## src/rtl/core_debug_frame_bridge_pkg.sv

```systemverilog
// rtl/core_debug_frame_bridge_pkg.sv - frame constants, command codes, status layout and FSM state type for the debug bridge
package core_debug_frame_bridge_pkg;

    localparam int CMD_LEN  = 6;
    localparam int RESP_LEN = 5;

    localparam int STAT_ERR     = 0;
    localparam int STAT_TIMEOUT = 1;

    localparam logic [3:0] CORE_DEBUG_CMD_READ  = 4'h0;
    localparam logic [3:0] CORE_DEBUG_CMD_WRITE = 4'h1;
    localparam logic [3:0] CORE_DEBUG_CMD_STOP  = 4'hF;

    typedef enum logic [2:0] {
        ST_RX_HDR,
        ST_RX_TGT,
        ST_RX_DATA,
        ST_ISSUE,
        ST_WAIT_RESP,
        ST_TX
    } bridge_state_t;

    // Status byte: inverted sync nibble on top so the host can tell responses from commands.
    function automatic logic [7:0] resp_status(input logic [3:0] sync,
                                               input logic       timeout,
                                               input logic       err);
        logic [7:0] s;
        s               = {sync ^ 4'hF, 4'h0};
        s[STAT_TIMEOUT] = timeout;
        s[STAT_ERR]     = err;
        return s;
    endfunction

endpackage

```

## src/rtl/core_debug_resp_serializer.sv

```systemverilog
// rtl/core_debug_resp_serializer.sv - turns a status byte plus 32-bit word into a 5-byte valid/busy byte stream
module core_debug_resp_serializer
    import core_debug_frame_bridge_pkg::*;
(
    input  logic        iCLOCK,
    input  logic        iRESET_SYNC,
    input  logic        iLOAD,
    input  logic [7:0]  iSTATUS,
    input  logic [31:0] iDATA,
    output logic        oTX_VALID,
    input  logic        iTX_BUSY,
    output logic [7:0]  oTX_DATA,
    output logic        oDONE
);

    logic [31:0] word_q;
    logic [2:0]  idx_q;
    logic        accept;

    assign accept = oTX_VALID && !iTX_BUSY;
    assign oDONE  = accept && (idx_q == 3'(RESP_LEN - 1));

    // Load a response, then shift out the word MSB first, one byte per link accept.
    always_ff @(posedge iCLOCK) begin
        if (iRESET_SYNC) begin
            oTX_VALID <= 1'b0;
            oTX_DATA  <= 8'h00;
            word_q    <= 32'h0;
            idx_q     <= 3'd0;
        end else if (iLOAD) begin
            oTX_VALID <= 1'b1;
            oTX_DATA  <= iSTATUS;
            word_q    <= iDATA;
            idx_q     <= 3'd0;
        end else if (accept) begin
            if (oDONE) begin
                oTX_VALID <= 1'b0;
                oTX_DATA  <= 8'h00;
                idx_q     <= 3'd0;
            end else begin
                oTX_DATA  <= word_q[31:24];
                word_q    <= {word_q[23:0], 8'h00};
                idx_q     <= idx_q + 3'd1;
            end
        end
    end

endmodule

```

## src/rtl/core_debug_frame_bridge.sv

```systemverilog
// rtl/core_debug_frame_bridge.sv - assembles 6-byte debug command frames, issues them to core_debug and returns 5-byte responses
module core_debug_frame_bridge
    import core_debug_frame_bridge_pkg::*;
#(
    parameter int         P_TIMEOUT = 1024,
    parameter logic [3:0] P_SYNC    = 4'hA
) (
    input  logic        iCLOCK,
    input  logic        iRESET_SYNC,
    input  logic        iRX_VALID,
    output logic        oRX_BUSY,
    input  logic [7:0]  iRX_DATA,
    output logic        oTX_VALID,
    input  logic        iTX_BUSY,
    output logic [7:0]  oTX_DATA,
    output logic        oCMD_REQ,
    input  logic        iCMD_BUSY,
    output logic [3:0]  oCMD_COMMAND,
    output logic [7:0]  oCMD_TARGET,
    output logic [31:0] oCMD_DATA,
    input  logic        iRESP_VALID,
    input  logic        iRESP_ERROR,
    input  logic [31:0] iRESP_DATA,
    output logic [7:0]  oDROP_COUNT
);

    localparam int TMR_W = $clog2(P_TIMEOUT);

    bridge_state_t    state;
    logic [1:0]       byte_cnt;
    logic [TMR_W-1:0] timer;
    logic             rx_accept;
    logic             resp_timeout;
    logic             resp_load;
    logic [7:0]       resp_stat;
    logic [31:0]      resp_word;
    logic             tx_done;

    assign rx_accept    = iRX_VALID && !oRX_BUSY;
    assign resp_timeout = (timer == TMR_W'(P_TIMEOUT - 1));
    // A real response beats a timeout landing in the same cycle.
    assign resp_load    = (state == ST_WAIT_RESP) && (iRESP_VALID || resp_timeout);
    assign resp_stat    = iRESP_VALID ? resp_status(P_SYNC, 1'b0, iRESP_ERROR)
                                      : resp_status(P_SYNC, 1'b1, 1'b0);
    assign resp_word    = iRESP_VALID ? iRESP_DATA : 32'h0;

    // Frame assembly, request issue and response wait; TX progress comes back from the serializer.
    always_ff @(posedge iCLOCK) begin
        if (iRESET_SYNC) begin
            state        <= ST_RX_HDR;
            oRX_BUSY     <= 1'b0;
            oCMD_REQ     <= 1'b0;
            oCMD_COMMAND <= 4'h0;
            oCMD_TARGET  <= 8'h00;
            oCMD_DATA    <= 32'h0;
            oDROP_COUNT  <= 8'h00;
            byte_cnt     <= 2'd0;
            timer        <= '0;
        end else begin
            case (state)
                ST_RX_HDR: begin
                    if (rx_accept) begin
                        if (iRX_DATA[7:4] == P_SYNC) begin
                            oCMD_COMMAND <= iRX_DATA[3:0];
                            state        <= ST_RX_TGT;
                        end else if (oDROP_COUNT != 8'hFF) begin
                            oDROP_COUNT <= oDROP_COUNT + 8'd1;
                        end
                    end
                end
                ST_RX_TGT: begin
                    if (rx_accept) begin
                        oCMD_TARGET <= iRX_DATA;
                        byte_cnt    <= 2'd0;
                        state       <= ST_RX_DATA;
                    end
                end
                ST_RX_DATA: begin
                    if (rx_accept) begin
                        oCMD_DATA <= {oCMD_DATA[23:0], iRX_DATA};
                        byte_cnt  <= byte_cnt + 2'd1;
                        if (byte_cnt == 2'(CMD_LEN - 3)) begin
                            oRX_BUSY <= 1'b1;
                            oCMD_REQ <= 1'b1;
                            state    <= ST_ISSUE;
                        end
                    end
                end
                ST_ISSUE: begin
                    if (!iCMD_BUSY) begin
                        oCMD_REQ <= 1'b0;
                        timer    <= '0;
                        state    <= ST_WAIT_RESP;
                    end
                end
                ST_WAIT_RESP: begin
                    timer <= timer + 1'b1;
                    if (resp_load) begin
                        state <= ST_TX;
                    end
                end
                ST_TX: begin
                    if (tx_done) begin
                        oRX_BUSY <= 1'b0;
                        state    <= ST_RX_HDR;
                    end
                end
                default: state <= ST_RX_HDR;
            endcase
        end
    end

    core_debug_resp_serializer u_resp_serializer (
        .iCLOCK      (iCLOCK),
        .iRESET_SYNC (iRESET_SYNC),
        .iLOAD       (resp_load),
        .iSTATUS     (resp_stat),
        .iDATA       (resp_word),
        .oTX_VALID   (oTX_VALID),
        .iTX_BUSY    (iTX_BUSY),
        .oTX_DATA    (oTX_DATA),
        .oDONE       (tx_done)
    );

endmodule

```

## config.mk

```make
export PLATFORM = asap7
export DESIGN_NAME = core_debug_frame_bridge
export DESIGN_NICKNAME = d
export VERILOG_FILES = /design/src/rtl/core_debug_frame_bridge_pkg.sv /design/src/rtl/core_debug_resp_serializer.sv /design/src/rtl/core_debug_frame_bridge.sv
export SDC_FILE = /design/constraint.sdc
export NUM_CORES = 1
export LEC_CHECK = 0
export BUFFER_PORTS_ARGS = -buffer_cell BUFx2_ASAP7_75t_R
export CAP_MARGIN = 20
export CORE_MARGIN = 1
export CORE_UTILIZATION = 52
export CORNER = WC
export DETAILED_ROUTE_END_ITERATION = 8
export GPL_TIMING_DRIVEN = 0
export PLACE_DENSITY = 0.85
export REMOVE_ABC_BUFFERS = 1
export SLEW_MARGIN = 30
export SYNTH_ARGS = -nofsm -noshare
export SYNTH_HDL_FRONTEND = slang
export SYNTH_HIERARCHICAL = 1
export SYNTH_MINIMUM_KEEP_SIZE = 0
export SYNTH_SLANG_ARGS = --single-unit
```

## constraint.sdc

```tcl
# times in ps, capacitances in fF
create_clock -name iCLOCK -period 500 [get_ports iCLOCK]
set_input_delay 0 -clock iCLOCK [delete_from_list [all_inputs] [get_ports iCLOCK]]
set_output_delay 0 -clock iCLOCK [all_outputs]
set_load 1 [all_outputs]
```

## asap7_excerpts/config.mk

```make
# Some lines of asap7/config.mk
# The design's config.mk overrides what is set with ?=.
export DONT_USE_CELLS          = *x1p*_ASAP7* *xp*_ASAP7*
export DONT_USE_CELLS          += SDF* ICG*
export IO_PLACER_H             ?= M4
export IO_PLACER_V             ?= M5
export PLACE_DENSITY ?= 0.60
export MIN_ROUTING_LAYER       ?= M2
export MIN_CLK_ROUTING_LAYER   ?= M4
export MAX_ROUTING_LAYER       ?= M7
```

## asap7_excerpts/tech.lef

```lef
# Some lines of asap7/lef/asap7_tech_1x_201209.lef
LAYER M1
  TYPE ROUTING ;
  DIRECTION VERTICAL ;
  PITCH 0.036 ;
  WIDTH 0.018 ;
END M1
LAYER M2
  TYPE ROUTING ;
  DIRECTION HORIZONTAL ;
  WIDTH 0.018 ;
  PITCH 0.045 0.036 ;
END M2
LAYER M3
  TYPE ROUTING ;
  DIRECTION VERTICAL ;
  PITCH 0.036 ;
  WIDTH 0.018 ;
END M3
LAYER M4
  TYPE ROUTING ;
  DIRECTION HORIZONTAL ;
  PITCH 0.048 ;
  WIDTH 0.024 ;
END M4
LAYER M5
  TYPE ROUTING ;
  DIRECTION VERTICAL ;
  PITCH 0.048 ;
  WIDTH 0.024 ;
END M5
LAYER M6
  TYPE ROUTING ;
  DIRECTION HORIZONTAL ;
  PITCH 0.064 ;
  WIDTH 0.032 ;
END M6
LAYER M7
  TYPE ROUTING ;
  DIRECTION VERTICAL ;
  PITCH 0.064 ;
  WIDTH 0.032 ;
  TYPE ROUTING ;
  DIRECTION VERTICAL ;
END M7
# Some lines of asap7/lef/asap7sc7p5t_28_R_1x_220121a.lef
SITE asap7sc7p5t
  CLASS CORE ;
  SIZE 0.054 BY 0.270 ;
END asap7sc7p5t
```

## asap7_excerpts/setRC.tcl

```tcl
# Some lines of asap7/setRC.tcl
# kohm/um and fF/um, for estimates until the routed wires are extracted.
set_layer_rc -layer M2 -resistance 4.62311E-02 -capacitance 1.84542E-01
set_layer_rc -layer M3 -resistance 3.63251E-02 -capacitance 1.53955E-01
set_layer_rc -layer M4 -resistance 2.03083E-02 -capacitance 1.89434E-01
set_layer_rc -layer M5 -resistance 1.93005E-02 -capacitance 1.71593E-01
set_layer_rc -layer M6 -resistance 1.18619E-02 -capacitance 1.76146E-01
set_layer_rc -layer M7 -resistance 1.25311E-02 -capacitance 1.47030E-01
set_wire_rc -signal -resistance 3.23151E-02 -capacitance 1.73323E-01
set_wire_rc -clock -resistance 5.13971E-02 -capacitance 1.44549E-01
```

## asap7_excerpts/cells.lib

```liberty
/* An excerpt, not the whole library; the values are those that the flow read. Cells: for some kinds
   of gate, the type with the most total area after synthesis of the first run. Some cells of the
   worst setup path after layout of the first run are included. Delay tables are given for some arcs
   of that path, cut to the rows and columns near its slews and loads. Units and nominal conditions,
   the same in each file, are given once. Other cells, attributes and tables are omitted. */
/* asap7/lib/NLDM/asap7sc7p5t_OA_RVT_SS_nldm_211120.lib.gz */
library (asap7sc7p5t_OA_RVT_SS_nldm_211120) {
  delay_model : table_lookup;
  capacitive_load_unit (1,ff);
  leakage_power_unit : "1pW";
  time_unit : "1ps";
  voltage_unit : "1V";
  nom_temperature : 100;
  nom_voltage : 0.63;
  operating_conditions (PVT_0P63V_100C) {
    process : 1;
    temperature : 100;
    voltage : 0.63;
  }
  lu_table_template (delay_template_7x7_x1) {
    variable_1 : input_net_transition;
    variable_2 : total_output_net_capacitance;
  }
  cell (OA211x2_ASAP7_75t_R) {
    area : 0.11664;
    leakage_power () {
      value : 2244.72;
    }
    pin (Y) {
      direction : output;
      function : "(A1 * B * C) + (A2 * B * C)";
      max_capacitance : 92.16;
    }
    pin (A1) {
      direction : input;
      capacitance : 0.452518;
      rise_capacitance : 0.450054;
      fall_capacitance : 0.452518;
    }
    pin (A2) {
      direction : input;
      capacitance : 0.481403;
      rise_capacitance : 0.481403;
      fall_capacitance : 0.480953;
    }
    pin (B) {
      direction : input;
      capacitance : 0.364942;
      rise_capacitance : 0.364942;
      fall_capacitance : 0.359935;
    }
    pin (C) {
      direction : input;
      capacitance : 0.375156;
      rise_capacitance : 0.375156;
      fall_capacitance : 0.368269;
    }
  }
  cell (OAI21x1_ASAP7_75t_R) {
    area : 0.11664;
    pin (Y) {
      direction : output;
      function : "(!A1 * !A2) + (!B)";
      max_capacitance : 46.08;
      timing () {
        related_pin : "A1";
        timing_sense : negative_unate;
        timing_type : combinational;
        cell_rise (delay_template_7x7_x1) {
          index_1 ("10, 20, 40");
          index_2 ("1.44, 2.88");
          values ( \
            "21.1769, 30.4519", \
            "24.2141, 33.5061", \
            "30.4295, 39.6214" \
          );
        }
      }
    }
    pin (A1) {
      direction : input;
      capacitance : 1.02824;
      rise_capacitance : 1.02824;
      fall_capacitance : 1.01848;
    }
    pin (A2) {
      direction : input;
      capacitance : 0.874367;
      rise_capacitance : 0.874367;
      fall_capacitance : 0.872499;
    }
    pin (B) {
      direction : input;
      capacitance : 1.16756;
      rise_capacitance : 1.16664;
      fall_capacitance : 1.16756;
    }
  }
}
/* asap7/lib/NLDM/asap7sc7p5t_SEQ_RVT_SS_nldm_220123.lib */
library (asap7sc7p5t_SEQ_RVT_SS_nldm_220123) {
  lu_table_template (delay_template_7x7) {
    variable_1 : input_net_transition;
    variable_2 : total_output_net_capacitance;
  }
  cell (DFFHQNx1_ASAP7_75t_R) {
    area : 0.2916;
    leakage_power () {
      value : 3148.24;
    }
    pin (QN) {
      direction : output;
      function : "IQN";
      max_capacitance : 46.08;
      timing () {
        related_pin : "CLK";
        timing_sense : non_unate;
        timing_type : rising_edge;
        cell_fall (delay_template_7x7) {
          index_1 ("20, 40");
          index_2 ("0.72, 1.44");
          values ( \
            "74.375, 82.6789", \
            "81.2066, 89.5065" \
          );
        }
      }
    }
    pin (CLK) {
      direction : input;
      capacitance : 0.446638;
      rise_capacitance : 0.446567;
      fall_capacitance : 0.446638;
    }
    pin (D) {
      direction : input;
      capacitance : 0.524726;
      rise_capacitance : 0.524726;
      fall_capacitance : 0.518657;
    }
    ff (IQN,IQNN) {
      clocked_on : "CLK";
      next_state : "!D";
    }
  }
}
/* asap7/lib/NLDM/asap7sc7p5t_SIMPLE_RVT_SS_nldm_211120.lib.gz */
library (asap7sc7p5t_SIMPLE_RVT_SS_nldm_211120) {
  lu_table_template (delay_template_7x7_x1) {
    variable_1 : input_net_transition;
    variable_2 : total_output_net_capacitance;
  }
  cell (AND2x2_ASAP7_75t_R) {
    area : 0.08748;
    leakage_power () {
      value : 2258.46;
    }
    pin (Y) {
      direction : output;
      function : "(A * B)";
      max_capacitance : 92.16;
    }
    pin (A) {
      direction : input;
      capacitance : 0.447496;
      rise_capacitance : 0.447496;
      fall_capacitance : 0.437154;
    }
    pin (B) {
      direction : input;
      capacitance : 0.490388;
      rise_capacitance : 0.489888;
      fall_capacitance : 0.490388;
    }
  }
  cell (NAND2x1_ASAP7_75t_R) {
    area : 0.08748;
    leakage_power () {
      value : 1019.9;
    }
    pin (Y) {
      direction : output;
      function : "(!A) + (!B)";
      max_capacitance : 46.08;
    }
    pin (A) {
      direction : input;
      capacitance : 0.924899;
      rise_capacitance : 0.924899;
      fall_capacitance : 0.89242;
    }
    pin (B) {
      direction : input;
      capacitance : 0.924444;
      rise_capacitance : 0.924352;
      fall_capacitance : 0.924444;
    }
  }
  cell (NOR2x1_ASAP7_75t_R) {
    area : 0.08748;
    pin (Y) {
      direction : output;
      function : "(!A * !B)";
      max_capacitance : 46.08;
      timing () {
        related_pin : "A";
        timing_sense : negative_unate;
        timing_type : combinational;
        cell_fall (delay_template_7x7_x1) {
          index_1 ("10, 20");
          index_2 ("0.72, 1.44");
          values ( \
            "13.7228, 17.4208", \
            "17.4058, 21.118" \
          );
        }
      }
    }
    pin (A) {
      direction : input;
      capacitance : 0.940205;
      rise_capacitance : 0.913092;
      fall_capacitance : 0.940205;
    }
    pin (B) {
      direction : input;
      capacitance : 0.955654;
      rise_capacitance : 0.955654;
      fall_capacitance : 0.953931;
    }
  }
  cell (OR5x2_ASAP7_75t_R) {
    area : 0.13122;
    pin (Y) {
      direction : output;
      function : "(A) + (B) + (C) + (D) + (E)";
      max_capacitance : 92.16;
      timing () {
        related_pin : "C";
        timing_sense : positive_unate;
        timing_type : combinational;
        cell_fall (delay_template_7x7_x1) {
          index_1 ("20, 40, 80");
          index_2 ("1.44, 2.88");
          values ( \
            "86.1644, 94.2956", \
            "89.5455, 97.707", \
            "96.1683, 104.304" \
          );
        }
      }
    }
    pin (A) {
      direction : input;
      capacitance : 0.482378;
      rise_capacitance : 0.482378;
      fall_capacitance : 0.475361;
    }
    pin (B) {
      direction : input;
      capacitance : 0.432073;
      rise_capacitance : 0.428502;
      fall_capacitance : 0.432073;
    }
    pin (C) {
      direction : input;
      capacitance : 0.430421;
      rise_capacitance : 0.424835;
      fall_capacitance : 0.430421;
    }
    pin (D) {
      direction : input;
      capacitance : 0.432765;
      rise_capacitance : 0.425255;
      fall_capacitance : 0.432765;
    }
    pin (E) {
      direction : input;
      capacitance : 0.470521;
      rise_capacitance : 0.460639;
      fall_capacitance : 0.470521;
    }
  }
}
```

# Word-level counts from Yosys, hierarchy flattened
# Cells that the tools add are included.
# W data, S select, Z words.
totals:
  regBits: 113
  out_inout_bits: 63
  word_cells: 94
classes:
  n_addsub: 4
  eq_ne: 19
  mux: 31
  bitwise: 1
  n_reduce_logical: 26
ops:
  columns: ["op", "n"]
  rows:
  - ["$mux W32", 4]
  - ["$mux W3", 9]
  - ["$mux W8", 3]
  - ["$pmux W10 S2", 1]
  - ["$ne A2 B2 Y1 const B", 9]
  - ["$pmux W3 S6", 1]
  - ["$reduce_and A4 Y1", 3]
  - ["$reduce_bool A2 Y1", 6]
  - ["$add A10 B1 Y10 const B", 1]
  - ["$eq A10 B10 Y1 const B", 1]
  - ["$mux W10", 1]
  - ["$reduce_and A2 Y1", 5]
  - ["$eq A3 B3 Y1 const B", 3]
  - ["$add A8 B1 Y8 const B", 1]
  - ["$ne A8 B8 Y1 const B", 1]
  - ["$reduce_and A8 Y1", 1]
  - ["$eq A3 B2 Y1 const B", 2]
  - ["$mux W1", 6]
  - ["$mux W2", 3]
  - ["$reduce_and A3 Y1", 2]
  - ["$eq A4 B4 Y1 const B", 1]
  - ["$logic_and A1 B1 Y1", 4]
  - ["$pmux W1 S2", 2]
  - ["$pmux W2 S2", 1]
  - ["9 further kinds", 10]

# Logic depth before layout (Yosys ltp)
# Gate-level depths: netlist of the first run.
logic_depth:
  depth_word: 6
  mapped_depth: 9

# By module
# The synthesis of the first run kept the hierarchy.
modules_own_cells:
  columns: ["mod", "n_inst", "cells_each", "area_each_um2"]
  rows:
  - ["core_debug_frame_bridge", 1, 452, 52.371]
  - ["core_debug_resp_serializer", 1, 252, 33.782]

# Least setup slack after synthesis of the first run
# Ideal clock, no wire load.
synth_timing:
  path_kind: "flip-flop to flip-flop"
  startpoint: "register timer[3]"
  endpoint: "register u_resp_serializer.oTX_DATA[4]"
  setup_time_ps: 30.0
  t_arrival_ps: 537.7
  required_ps: 470.0
  setup_slack_ps: -67.7
  path_stages_with_launch: 10
  n_path_buf: 2
  cell_sequence: "DFFHQNx1 -> OR5x2 -> OR4x2 -> OAI21x1 -> AND2x2 -> BUFx4f -> BUFx2 -> NAND2x1 -> OA211x2 -> NOR2x2"
synth_via:
  elab_chain_cells: 4
synth_lines:
  columns: ["element", "line_no", "source"]
  rows:
  - ["from (decl)", "core_debug_frame_bridge.sv:31", "logic [TMR_W-1:0] timer;"]
  - ["from (signal assigned)", "core_debug_frame_bridge.sv:97", "timer <= timer + 1'b1;"]
  - ["$eq A10 B10 Y1 *", "core_debug_frame_bridge.sv:40", "assign resp_timeout = (timer == TMR_W'(P_TIMEOUT - 1));"]
  - ["$logic_or A1 B1 Y1 *", "core_debug_frame_bridge.sv:42", "assign resp_load = (state == ST_WAIT_RESP) && (iRESP_VALID || resp_timeout);"]
  - ["$logic_and A1 B1 Y1 *", "core_debug_frame_bridge.sv:42", null]
  - ["net resp_load", "core_debug_frame_bridge.sv:34", "logic resp_load;"]
  - ["$mux W8 / $reduce_bool A2 Y1 (equally long branches)", null, null]
  - ["to (signal assigned)", "core_debug_resp_serializer.sv:32", "oTX_DATA <= iSTATUS;"]
  - ["to (signal assigned)", "core_debug_resp_serializer.sv:41", "oTX_DATA <= word_q[31:24];"]
  - ["to (decl)", "core_debug_resp_serializer.sv:12", "output logic [7:0] oTX_DATA,"]
# The timed path passes the listed nets; every way through them passes the cells marked *.
# A chain may end at the register's enable or synchronous reset.

# Final worst setup path of the first run
layout_timing:
  startpoint: "register timer[0]"
  endpoint: "register u_resp_serializer.word_q[1]"
layout_via:
  elab_chain_cells: 5
layout_lines:
  columns: ["element", "line_no", "source"]
  rows:
  - ["$eq A10 B10 Y1 *", "core_debug_frame_bridge.sv:40", null]
  - ["$logic_or A1 B1 Y1 *", "core_debug_frame_bridge.sv:42", null]
  - ["$logic_and A1 B1 Y1 *", "core_debug_frame_bridge.sv:42", null]
  - ["net resp_load", "core_debug_frame_bridge.sv:34", null]
  - ["$ne A2 B2 Y1 (no line) / $reduce_bool A2 Y1 (equally long branches)", null, null]
  - ["$reduce_and A2 Y1 (no line)", null, null]
  - ["to (signal assigned)", "core_debug_resp_serializer.sv:33", "word_q <= iDATA;"]
  - ["to (signal assigned)", "core_debug_resp_serializer.sv:42", "word_q <= {word_q[23:0], 8'h00};"]
  - ["to (decl)", "core_debug_resp_serializer.sv:16", "logic [31:0] word_q;"]
# Marks and branches as above.

# Cells and area after synthesis of the first run, for the excerpt's cell types
synth_cell_usage:
  columns: ["cell_type", "n", "total_area_um2"]
  rows:
  - ["DFFHQNx1", 113, 32.951]
  - ["NAND2x1", 88, 7.698]
  - ["OA211x2", 56, 6.532]
  - ["AND2x2", 73, 6.386]
  - ["NOR2x1", 23, 2.012]
  - ["OAI21x1", 7, 0.816]
  - ["OR5x2", 1, 0.131]
  - ["other types (31)", 343, 29.627]
  - ["total", 704, 86.153]

# Cell delays on the worst setup path of the routed design of the first run
# Loads are pin plus wire capacitance. Wire resistance can move a delay away from a plain table lookup.
layout_path_start:
  path_kind: "flip-flop to flip-flop"
  launch_clk_at_ps: 122.0
layout_path_arcs:
  columns: ["cell_type", "arc", "edge_in_out", "wire_delay_in_ps", "input_transition_ps", "load_cap_fF", "arc_delay_ps", "t_out_ps"]
  rows:
  - ["DFFHQNx1", "CLK -> QN", "rise -> fall", 0.0, 22.0, 1.32, 82.0, 204.0]
  - ["OR5x2", "C -> Y", "fall -> fall", 0.1, 38.3, 1.47, 89.4, 293.5]
  - ["OR4x2", "B -> Y", "fall -> fall", 0.1, 32.0, 1.67, 73.5, 367.2]
  - ["OAI21x1", "A1 -> Y", "fall -> rise", 0.1, 29.1, 1.71, 28.7, 396.0]
  - ["AND2x4", "B -> Y", "rise -> rise", 0.2, 38.3, 5.38, 41.9, 438.1]
  - ["BUFx12f", "A -> Y", "rise -> rise", 0.7, 27.6, 7.05, 29.3, 468.1]
  - ["BUFx12f", "A -> Y", "rise -> rise", 1.9, 17.4, 9.86, 27.8, 497.8]
  - ["BUFx6f", "A -> Y", "rise -> rise", 1.0, 20.0, 3.16, 26.4, 525.1]
  - ["NOR2x1", "A -> Y", "rise -> fall", 0.3, 13.9, 1.00, 16.6, 541.9]
  - ["AO22x1", "B2 -> Y", "fall -> fall", 0.2, 22.0, 0.97, 42.6, 584.7]
  - ["AND2x2", "B -> Y", "fall -> fall", 0.1, 22.7, 0.79, 32.6, 617.4]
layout_capture:
  t_arrival_ps: 617.5
  required_ps: 613.8
  setup_slack_ps: -3.7

==> impl_results.md, run 1 <==
- CP top delay family: simple AND/OR/NAND/NOR gates
- I/O pin cnt: 110
- Post-synthesis sequential area ratio: 38.2%
- R2R Path Start: timer[0]
- Port Buffers: 109
- Die H: 14.9 um
- CTS Buf Count: 17
- Nets: 975
- CP arrival: 618 ps
- Reg2reg end: u_resp_serializer/word_q[1]
- Later-pin clock latency in the skew report: 123 ps
- Fillcell total: 607
- Switching power: 135 uW
- Synth Area per Inst: 0.122 um^2
- Grt ovf: 0
- #FFs+latches synth: 113
- Net Sw Frac: 23.6%
- Final period util: 101%
- Fin crit period: 504 ps
- RSZ-0062 raised after global routing: true
- DR vias/cell: 6.64
- Share of cells above drive strength 1: 53.5%
- Yosys warning count: 33
- Setup Skew: 8.61 ps
- Synth Instances: 704
- Total GRT Usage: 10.1%
- Routability cong.: 0.549
- Average routed wire per standard cell: 1.90 um
- Comb power frac: 11.9%
- Core Region: 162 um^2
- Pwr dens: 5100 nW/um^2
- Die ar.: 221 um^2
- Drt drc: 0
- Failing checks: negative setup slack
- Post-route cell area: 112 um^2
- Flop2flop setup slack: -4 ps
- Antenna diodes: 0
- Area Overhead vs Synth: 30.2%
- ANT nets after route: 0
- CP startpoint kind: flip-flop
- CTS tree: built
- Largest net degree at the start of global routing: 35
- Hold Crit Endpoint: oCMD_REQ
- WL final: 1.97 mm
- FF-to-FF path depth: 10
- Total Neg Setup Slack: -8.12 ps
- Footprint of the multi-input gates: 42.2 um^2
- Critical path cell sequence: OR5x2, OR4x2, OAI21x1, AND2x4, BUFx12f, BUFx12f, BUFx6f, NOR2x1, AO22x1, AND2x2
- Start point of the worst hold path: iCMD_BUSY
- Site Rows: 47
- Hold Path Class: primary input to flip-flop
- Dpl hpwl: 1.11 mm
- CP max stage cell: OR5x2
- Crit Path Max Fanout: 9
- P_leak: 1.73 uW
- Pint: 435 uW
- Clk network pwr share: 48.5%
- Fin worst setup slack: -3.66 ps
- F_max: 1990 MHz
- Worst-margin pin slew: 182 ps
- FF/Latch Area: 33.0 um^2
- Placed standard-cell area: 92.5 um^2
- Max Root-Sink Buffers: 2
- Relative slew margins: 43.3%
- Data required time of the worst path: 614 ps
- Vias in the first global route: 6641
- Max cap viols: 0
- Max incr delay on CP: 89 ps
- Most common cell on crit path: BUFx12f
- Worst Setup End Kind: flip-flop
- Clk sinks: 113
- Distinct cells, synth: 38
- First-iteration detailed-routing DRC count: 245
- Slew Viols, Final: 0
- Bufs and invs on worst path: 3
- Initial core utilization: 53.0%
- Drt first pass iters: 4
- Clk root buf: BUFx4
- DIE WIDTH: 14.9 um
- Post-synthesis cell area: 86.2 um^2
- Min-Delay Path Depth: 6
- H-tree Lvls: 4
- Final-report hold violation count: 0
- Status: finished with violations
- Via count of the routed design: 6874
- Max IR drop VDD: 2800 uV
- Kind of critical path: flip-flop to flip-flop
- Final setup violation count: 5
- Clk slew on worst S/H paths: 22 ps
- First-pass GRT wire length: 3.00 mm
- Sequential power share: 39.6%
[area by class of cell]
| type | count | area share (%) |
|---|---|---|
| timing repair buffer | 293 | 21.3 |
| clock buffer | 22 | 4.46 |
| inverter | 88 | 3.48 |
| clock inverter | 10 | 1.07 |
| sequential | 113 | 29.4 |
| tap | 94 | 2.44 |
| multi-input combinational | 409 | 37.6 |
| tie | 6 | 0.234 |
[metal layers]
layer / up-vias / track usage, % / routed length [um]
M4: 62 / 3.53 / 180
M3: 441 / 22.4 / 1060
M5: 0 / 2.55 / 51
M2: 3639 / 20.4 / 675
M7: - / 0 / 0
M6: 0 / 0 / 0
M1: 2732 / - / -
[repair_timing]
item                       CTS  global route
hold endpoints to repair    81             0
resized for setup            9            10
pin swaps                    5             7
setup buffers               13            18
setup endpoints to repair   42            25
hold buffers               130             0
[kinds of logic (layout without fill, tap and decap cells)]
family / count (synthesis) / count (layout) / synth area share, %
buf+inv: 180 / 413 / 12.9
flops: 113 / 113 / 38.2
simple gates: 240 / 240 / 25.1
xor+xnor: 4 / 4 / 0.745
other cells: 2 / 6 / 0.102
compound gates: 165 / 165 / 22.9
[power groups by stage]
| stage | registers, uW | logic, uW | clock network (uW) |
|---|---|---|---|
| floorplan | 233 | 31.2 | 0 |
| global placement | 233 | 48.0 | 0 |
| detailed placement | 233 | 50.6 | 0 |
| CTS | 226 | 64.6 | 278 |
| global route | 227 | 70.8 | 286 |
| finish | 226 | 67.9 | 277 |
[sequential cells by signal, indices dropped and copies added (netlist names), 2 cells and up]
| name | flops |
|---|---|
| oCMD_COMMAND | 4 |
| oDROP_COUNT | 8 |
| oCMD_DATA | 32 |
| oCMD_TARGET | 8 |
| timer | 10 |
| byte_cnt | 2 |
| u_resp_serializer/oTX_DATA | 8 |
| u_resp_serializer/word_q | 32 |
| state | 3 |
| u_resp_serializer/idx_q | 3 |
[worst register-to-register path: cells and delay by family, from the launching register on]
kind / cells / stage delay (ps)
simple gates: 5 / 255
compound gates: 2 / 72
flops: 1 / 82
buf+inv: 3 / 87
[through the flow]
| step | hold WS (ps) | setup slack, ps | total power [uW] | std cells | util (%) |
|---|---|---|---|---|---|
| global route | 6.14 | -15.3 | 583 | 1035 | 69.0 |
| floorplan | -8.68 | -221 | 264 | 616 | - |
| finish | 7.11 | -3.66 | 571 | 1035 | 69.0 |
| detailed placement | 43.8 | -122 | 284 | 839 | 57.0 |
| CTS | 3.17 | 0.217 | 569 | 1014 | 67.7 |
| global placement | 60.0 | -290 | 281 | 819 | 55.3 |
[cells in the mapped netlist]
cell	n	share of area, %
OR4x2	4	0.54
AO31x2	2	0.54
NOR3x1	1	0.19
OR5x2	1	0.15
AO22x1	8	1.2
AND2x2	73	7.4
AO32x1	2	0.27
INVx1	86	4.4
AND5x1	1	0.14
OA22x2	1	0.17
BUFx3	9	0.91
OR2x2	8	0.81
INVx2	2	0.14
BUFx6f	3	0.51
AO221x1	22	3.7
NOR2x2	3	0.51
XNOR2x2	4	0.74
BUFx4f	4	0.54
OR3x1	23	2.3
OR4x1	3	0.36
AND4x1	2	0.24
NAND2x1	88	8.9
AO221x2	3	0.56
OAI21x1	7	0.95
OA211x2	56	7.6
AO21x1	17	1.7
BUFx2	76	6.4
TIELOx1	1	0.051
OA33x2	1	0.17
AND3x1	7	0.71
TIEHIx1	1	0.051
NOR2x1	23	2.3
OR5x1	1	0.14
OR3x2	1	0.12
OA21x2	13	1.5
AOI21x1	33	4.5
DFFHQNx1	113	38
NAND3x1	1	0.19
[how the worst max path moves through the flow]
| stage | start | endpoint | slack, ps | cells past startpoint |
|---|---|---|---|---|
| 5_1_grt | timer[0] | u_resp_serializer/word_q[1] | -15 | 10 |
| 3_5_place_dp | timer[3] | u_resp_serializer/word_q[0] | -122 | 10 |
| 3_3_place_gp | timer[3] | u_resp_serializer/oTX_DATA[4] | -290 | 8 |
| 2_1_floorplan | timer[3] | u_resp_serializer/oTX_DATA[4] | -221 | 8 |
| 6_report | timer[0] | u_resp_serializer/word_q[1] | -4 | 10 |
| 4_1_cts | state[1] | oCMD_DATA[14] | 0.2 | 9 |
[cell usage in the layout (no fill, tap or decap), drive strengths merged, types with 2 or more instances in the layout]
cell and count:
TIELO 4, AOI21 33, OA21 13, AO21 17
AND3 7, BUF 315, NAND2 88, INV 97
OR3 24, AO31 2, TIEHI 2, DFFHQN 113
OR5 2, NOR2 26, AO32 2, OAI21 7
XNOR2 4, AND4 2, OR2 8, AO22 8
OA211 56, AND2 73, OR4 7, AO221 25
Power figures use the tool's default switching activity.
==> inputs of run 2 (changes only) <==
--- a/config.mk
+++ b/config.mk
@@ -10,7 +10,9 @@
 export CORE_MARGIN = 1
 export CORE_UTILIZATION = 52
 export CORNER = WC
+export CTS_BUF_LIST = BUFx16f_ASAP7_75t_R
 export DETAILED_ROUTE_END_ITERATION = 8
+export GPL_ROUTABILITY_DRIVEN = 1
 export GPL_TIMING_DRIVEN = 0
 export PLACE_DENSITY = 0.85
 export REMOVE_ABC_BUFFERS = 1
==> run 2 against run 1 <==
Compared with the run above: sequential share of layout area grew 1.9 points; via count decreased by 9.9%; highest routed layer unchanged; worst setup slack gained 6.1 ps; total power rose by 8.7%; sequential cell count unchanged; cell count fell by 10%; the run now ends clean.
==> impl_results.md, run 2 (synthesis gave the netlist of run 1 again) <==
- Data required time of the worst path: 570 ps (-44 ps)
- Clk root buf: BUFx16f
- Setup Skew: 6.24 ps (-2.37 ps)
- Port Buffers: 109 (unchanged)
- Grt ovf: 0 (unchanged)
- Bufs and invs on worst path: 1 (-2)
- Worst Setup End Kind: flip-flop
- Kind of critical path: flip-flop to flip-flop
- Clk sinks: 113 (unchanged)
- Total GRT Usage: 8.87% (-1.3 points)
- First-iteration detailed-routing DRC count: 188 (-23%)
- Fin crit period: 498 ps (-6.05 ps)
- Util after Layout: 64.9% (-4.1 points)
- Max cap viols: 0 (unchanged)
- Antenna diodes: 0 (unchanged)
- H-tree Lvls: 4 (unchanged)
- DIE WIDTH: 14.9 um (unchanged)
- CP max stage cell: OR5x2
- Post-route cell area: 105 um^2 (-6.0%)
- Status: finished clean
- Max Root-Sink Buffers: 2 (unchanged)
- RSZ-0062 raised after global routing: true
- Relative slew margins: 45.8% (+2.5 points)
- Routability cong.: 0.549 (unchanged)
- CTS tree: built
- R2R Path Start: timer[3]
- Clk slew on worst S/H paths: 16 ps (-6 ps)
- Start point of the worst hold path: iRESET_SYNC
- Final period util: 99.5% (-1.2 points)
- CP arrival: 568 ps (-50 ps)
- Site Rows: 47 (unchanged)
- Die H: 14.9 um (unchanged)
- DR vias/cell: 6.66 (+0.23%)
- Nets: 870 (-11%)
- Dpl cells: 839 (unchanged)
- Placed standard-cell area: 92.5 um^2 (unchanged)
- Critical path cell sequence: OR5x2, OR4x2, OAI21x1, AND2x4, BUFx12f, OR3x1, AO31x2, OA211x2, NOR2x2
- Die ar.: 221 um^2 (unchanged)
- Drt first pass iters: 4 (unchanged)
- ANT nets after route: 0 (unchanged)
- I/O pin cnt: 110 (unchanged)
- Share of cells above drive strength 1: 47.6% (-5.8 points)
- Hold Crit Endpoint: u_resp_serializer/word_q[31]
- Reg2reg end: u_resp_serializer/oTX_DATA[4]
- Drt drc: 0 (unchanged)
- Pwr dens: 5890 nW/um^2 (+16%)
- Average routed wire per standard cell: 1.76 um (-7.5%)
- Dpl hpwl: 1.11 mm (unchanged)
- CP top delay family: simple AND/OR/NAND/NOR gates
- Max IR drop VDD: 2820 uV (+0.67%)
- Vias in the first global route: 6054 (-8.8%)
- First-pass GRT wire length: 2.64 mm (-12%)
- WL final: 1.63 mm (-17%)
- FF-to-FF path depth: 9 (-1)
- Biggest regs: oCMD_DATA (32), u_resp_serializer/word_q (32), timer (10)
- Largest net degree at the start of global routing: 35 (unchanged)
- Initial core utilization: 53.0% (unchanged)
- Final setup violation count: 0 (-5)
- Flop2flop setup slack: 2 ps (+6 ps)
- CTS Buf Count: 17 (unchanged)
- Later-pin clock latency in the skew report: 80 ps (-42 ps)
- Commonest non-fill, non-tap cell in the layout: BUFx2
- Via count of the routed design: 6191 (-9.9%)
- Final-report hold violation count: 0 (unchanged)
- Core Region: 162 um^2 (unchanged)
- Hold Path Class: primary input to flip-flop
- Worst-margin pin slew: 174 ps (-8.02 ps)
- Slew Viols, Final: 0 (unchanged)
- Most frequent cells in the layout: 161 x BUFx2, 110 x DFFHQNx1, 88 x NAND2x1
- P_leak: 1.60 uW (-7.6%)
- CP startpoint kind: flip-flop
- Non-Filler Instances: 930 (-10%)
- Min-Delay Path Depth: 4 (-2)
- Fillcell total: 690 (+14%)
- Crit Path Max Fanout: 8 (-1)
- Max incr delay on CP: 92 ps (+2 ps)
- Area Overhead vs Synth: 22.4%
- F_max: 2010 MHz (+1.2%)
[run 2: stage by stage]
| step | TNS, ps | total power [uW] | hold WS (ps) | setup slack, ps |
|---|---|---|---|---|
| final | 0 | 621 | 2.85 | 2.39 |
| after CTS | 0 | 622 | 1.82 | 1.36 |
| after floorplan | -9079 | 264 | -8.68 | -221 |
| after detailed placement | -2322 | 284 | 43.8 | -122 |
| after global placement | -21139 | 281 | 60.0 | -290 |
| after global routing | -45.6 | 634 | 1.05 | -8.59 |
[run 2: area by class of cell]
| cell class | count | area, um^2 | share of cell area (%) |
|---|---|---|---|
| clock buffers | 20 | 6.42 | 6.09 |
| multi-input cells | 409 | 42.1 | 40.0 |
| inverters | 88 | 3.92 | 3.72 |
| well taps | 94 | 2.74 | 2.60 |
| repair buffers | 188 | 15.6 | 14.8 |
| flip-flops and latches | 113 | 33.0 | 31.3 |
| clock inverters | 12 | 1.31 | 1.24 |
| tie cells | 6 | 0.262 | 0.249 |
[run 2: what timing repair did]
item	4_1_cts	5_1_grt
pin swaps	5	9
hold buffers	34	2
setup buffers	16	6
hold endpoints to repair	46	2
resized for setup	7	8
setup endpoints to repair	42	22
[run 2: power breakdown]
group	switching [uW]	internal, uW	total [uW]
clock	113	223	337
combinational	26.1	28.9	56.2
sequential	4.64	223	228
[run 2: worst min-delay path: stages]
cell and delay, ps:
BUFx2 19, BUFx5 34, BUFx12f 33, AOI21x1 14
[run 2: routing by layer]
metal | up-vias | wire length [um] | track usage [%]
M1 | 2522 | - | -
M2 | 3317 | 619 | 18.1
M3 | 291 | 831 | 18.9
M4 | 61 | 139 | 3.60
M5 | 0 | 43 | 2.26
M6 | 0 | 0 | 0
M7 | - | 0 | 0
[run 2: worst max-delay path by stage]
| stage | startpoint | to | slack, ps | depth (start not counted) |
|---|---|---|---|---|
| 2_1_floorplan | timer[3] | u_resp_serializer/oTX_DATA[4] | -221 | 8 |
| 3_3_place_gp | timer[3] | u_resp_serializer/oTX_DATA[4] | -290 | 8 |
| 3_5_place_dp | timer[3] | u_resp_serializer/word_q[0] | -122 | 10 |
| 4_1_cts | timer[0] | u_resp_serializer/word_q[5] | 1 | 9 |
| 5_1_grt | timer[3] | u_resp_serializer/oTX_DATA[4] | -9 | 9 |
| 6_report | timer[3] | u_resp_serializer/oTX_DATA[4] | 2 | 9 |
==> inputs of run 3 (changes only) <==
--- a/config.mk
+++ b/config.mk
@@ -7,16 +7,18 @@
 export LEC_CHECK = 0
 export BUFFER_PORTS_ARGS = -buffer_cell BUFx2_ASAP7_75t_R
 export CAP_MARGIN = 20
+export CELL_PAD_IN_SITES_DETAIL_PLACEMENT = 1
+export CELL_PAD_IN_SITES_GLOBAL_PLACEMENT = 1
 export CORE_MARGIN = 1
-export CORE_UTILIZATION = 52
+export CORE_UTILIZATION = 40
 export CORNER = WC
 export CTS_BUF_LIST = BUFx16f_ASAP7_75t_R
 export DETAILED_ROUTE_END_ITERATION = 8
 export GPL_ROUTABILITY_DRIVEN = 1
 export GPL_TIMING_DRIVEN = 0
-export PLACE_DENSITY = 0.85
+export PLACE_DENSITY = 0.84
 export REMOVE_ABC_BUFFERS = 1
-export SLEW_MARGIN = 30
+export SLEW_MARGIN = 20
 export SYNTH_ARGS = -nofsm -noshare
 export SYNTH_HDL_FRONTEND = slang
 export SYNTH_HIERARCHICAL = 1
==> run 3 against run 2 <==
Compared with the run above: critical path type unchanged; total power increased by 3.6%; sequential share of layout area decreased by 1.3 points; sequential power about the same; the run now ends with negative setup slack unresolved; sequential cell count unchanged; largest cell class unchanged.
==> impl_results.md, run 3 (synthesis gave the netlist of run 1 again) <==
- Max IR drop VDD: 3690 uV (+31%)
- Slew Viols, Final: 0 (unchanged)
- Flop2flop setup slack: -54 ps (-56 ps)
- Initial core utilization: 40.4% (-13 points)
- Final setup violation count: 37 (+37)
- Max cap viols: 0 (unchanged)
- CP arrival: 622 ps (+55 ps)
- F_max: 1810 MHz (-10%)
- Setup Skew: 7.18 ps (+0.940 ps)
- Largest net degree at the start of global routing: 41 (+17%)
- Drt first pass iters: 3 (-1)
- First-pass GRT wire length: 3.04 mm (+15%)
- P_leak: 1.76 uW (+9.9%)
- Area Overhead vs Synth: 27.6%
- Crit path to: u_resp_serializer/oTX_DATA[3]
- Post-Place Setup Slack: -210 ps (-87.6 ps)
- Worst Setup SP: timer[4]
- Clk sinks: 113 (unchanged)
- Util after Layout: 51.5% (-13 points)
- First-iteration detailed-routing DRC count: 158 (-16%)
- CTS tree: built
- Average routed wire per standard cell: 2.11 um (+20%)
- Data required time of the worst path: 568 ps (-2 ps)
- Share of cells above drive strength 1: 48.7% (+1.1 points)
- Biggest regs: oCMD_DATA (32), u_resp_serializer/word_q (32), timer (10)
- Die ar.: 278 um^2 (+26%)
- Antenna diodes: 0 (unchanged)
- Die H: 16.7 um (+12%)
- Status: finished with violations
- Dpl hpwl: 1.17 mm (+5.3%)
- Fin crit period: 554 ps (+56.3 ps)
- Nets: 882 (+1.4%)
- DIE WIDTH: 16.7 um (+12%)
- H-tree Lvls: 4 (unchanged)
- Hold slack: 0.660 ps (-2.19 ps)
- Relative slew margins: 26.9% (-19 points)
- Non-Filler Instances: 956 (+2.8%)
- Port Buffers: 109 (unchanged)
- Pwr dens: 5860 nW/um^2 (-0.62%)
- Worst Setup End Kind: flip-flop
- Later-pin clock latency in the skew report: 81 ps (about the same)
- Final period util: 111% (+11 points)
- Most frequent cells in the layout: 163 x BUFx2, 112 x DFFHQNx1, 86 x INVx1
- Commonest non-fill, non-tap cell in the layout: BUFx2
- Vias in the first global route: 6207 (+2.5%)
- Clk root buf: BUFx16f
- WL final: 2.02 mm (+23%)
- Dpl cells: 851 (+1.4%)
- Total power: 644 uW (+3.6%)
- Max Root-Sink Buffers: 2 (unchanged)
- Clk slew on worst S/H paths: 16 ps (about the same)
- Kind of critical path: flip-flop to flip-flop
- CTS Buf Count: 17 (unchanged)
- Routability cong.: 0.511 (-6.9%)
- Crit Path Max Fanout: 8 (unchanged)
- Core Region: 213 um^2 (+31%)
- ANT nets after route: 0 (unchanged)
- DR vias/cell: 6.75 (+1.4%)
- FF-to-FF path depth: 11 (+2)
- Drt drc: 0 (unchanged)
- RSZ-0062 raised after global routing: true
- Site Rows: 54 (+15%)
- CP startpoint kind: flip-flop
- Via count of the routed design: 6451 (+4.2%)
- Grt ovf: 0 (unchanged)
- Fin worst setup slack: -53.9 ps (-56.3 ps)
- I/O pin cnt: 110 (unchanged)
- Final-report hold violation count: 0 (unchanged)
- Hold Path Class: primary input to flip-flop
- Failing checks: negative setup slack
- Worst-margin pin slew: 234 ps (+60.5 ps)
- Total GRT Usage: 8.31% (-0.56 points)
- R2R Path Start: timer[4]
- Start point of the worst hold path: iRESET_SYNC
- Reg2reg end: u_resp_serializer/oTX_DATA[3]
## run 3: changes by cell type in the layout (fill, tap and decap cells not counted), moves of 4 or more
| cell | previous run | this run |
|---|---|---|
| NAND2x2 | 0 | 4 |
| BUFx3 | 12 | 5 |
| BUFx12f | 5 | 12 |
| NAND2x1 | 88 | 84 |
| BUFx6f | 3 | 10 |
## run 3: where the power goes
| group | internal [uW] | switching, uW |
|---|---|---|
| logic | 29.0 | 26.4 |
| registers | 223 | 4.84 |
| clock network | 242 | 116 |
| total | 494 | 147 |
## run 3: worst min path at each step
| stage | cells past startpoint | to | slack [ps] |
|---|---|---|---|
| floorplan | 1 | byte_cnt[0] | -9 |
| detailed placement | 2 | oCMD_TARGET[1] | 60 |
| global route | 3 | u_resp_serializer/word_q[10] | -0.8 |
| global placement | 2 | oCMD_TARGET[0] | 61 |
| finish | 3 | u_resp_serializer/word_q[10] | 0.7 |
| CTS | 3 | oCMD_TARGET[4] | 0.5 |
## run 3: worst max-delay path: stages (launching register included)
cell and delay, ps:
DFFHQNx1 81, OR5x2 93, OR4x2 78, OAI21x1 30
AND2x6 41, BUFx12f 24, BUFx12f 22, BUFx12f 21
OR3x1 24, AO31x2 54, OA211x2 55, NOR2x2 15
## run 3: area by class of cell
| class | count | area, um^2 |
|---|---|---|
| clock buffers | 22 | 7.06 |
| clock inverters | 10 | 1.52 |
| fillers | 1396 | 103 |
| inverters | 88 | 3.91 |
| multi-input cells | 409 | 42.6 |
| flip-flops and latches | 113 | 33.0 |
| well taps | 108 | 3.15 |
| tie cells | 6 | 0.262 |
| repair buffers | 200 | 18.5 |
## run 3: through the flow
stage / area (um^2) / TNS [ps]
finish: 110 / -1251
global route: 110 / -1600
CTS: 107 / -771
detailed placement: 93.2 / -4795
global placement: 90.2 / -24155
floorplan: 79.1 / -9079
## run 3: timing repair
item / CTS / global route
setup endpoints to repair: 44 / 39
hold buffers: 33 / 3
gates cloned: 1 / 1
setup buffers: 20 / 16
endpoints found under the hold margin: 45 / 3
gates resized for setup: 32 / 26
pin swaps: 14 / 6
## run 3: routing by layer
layer  track usage, %  wire length [um]
M2               17.7               785
M3               18.0              1050
M4               2.59               136
M5               1.86                39
M6                  0                 0
M7                  0                 0
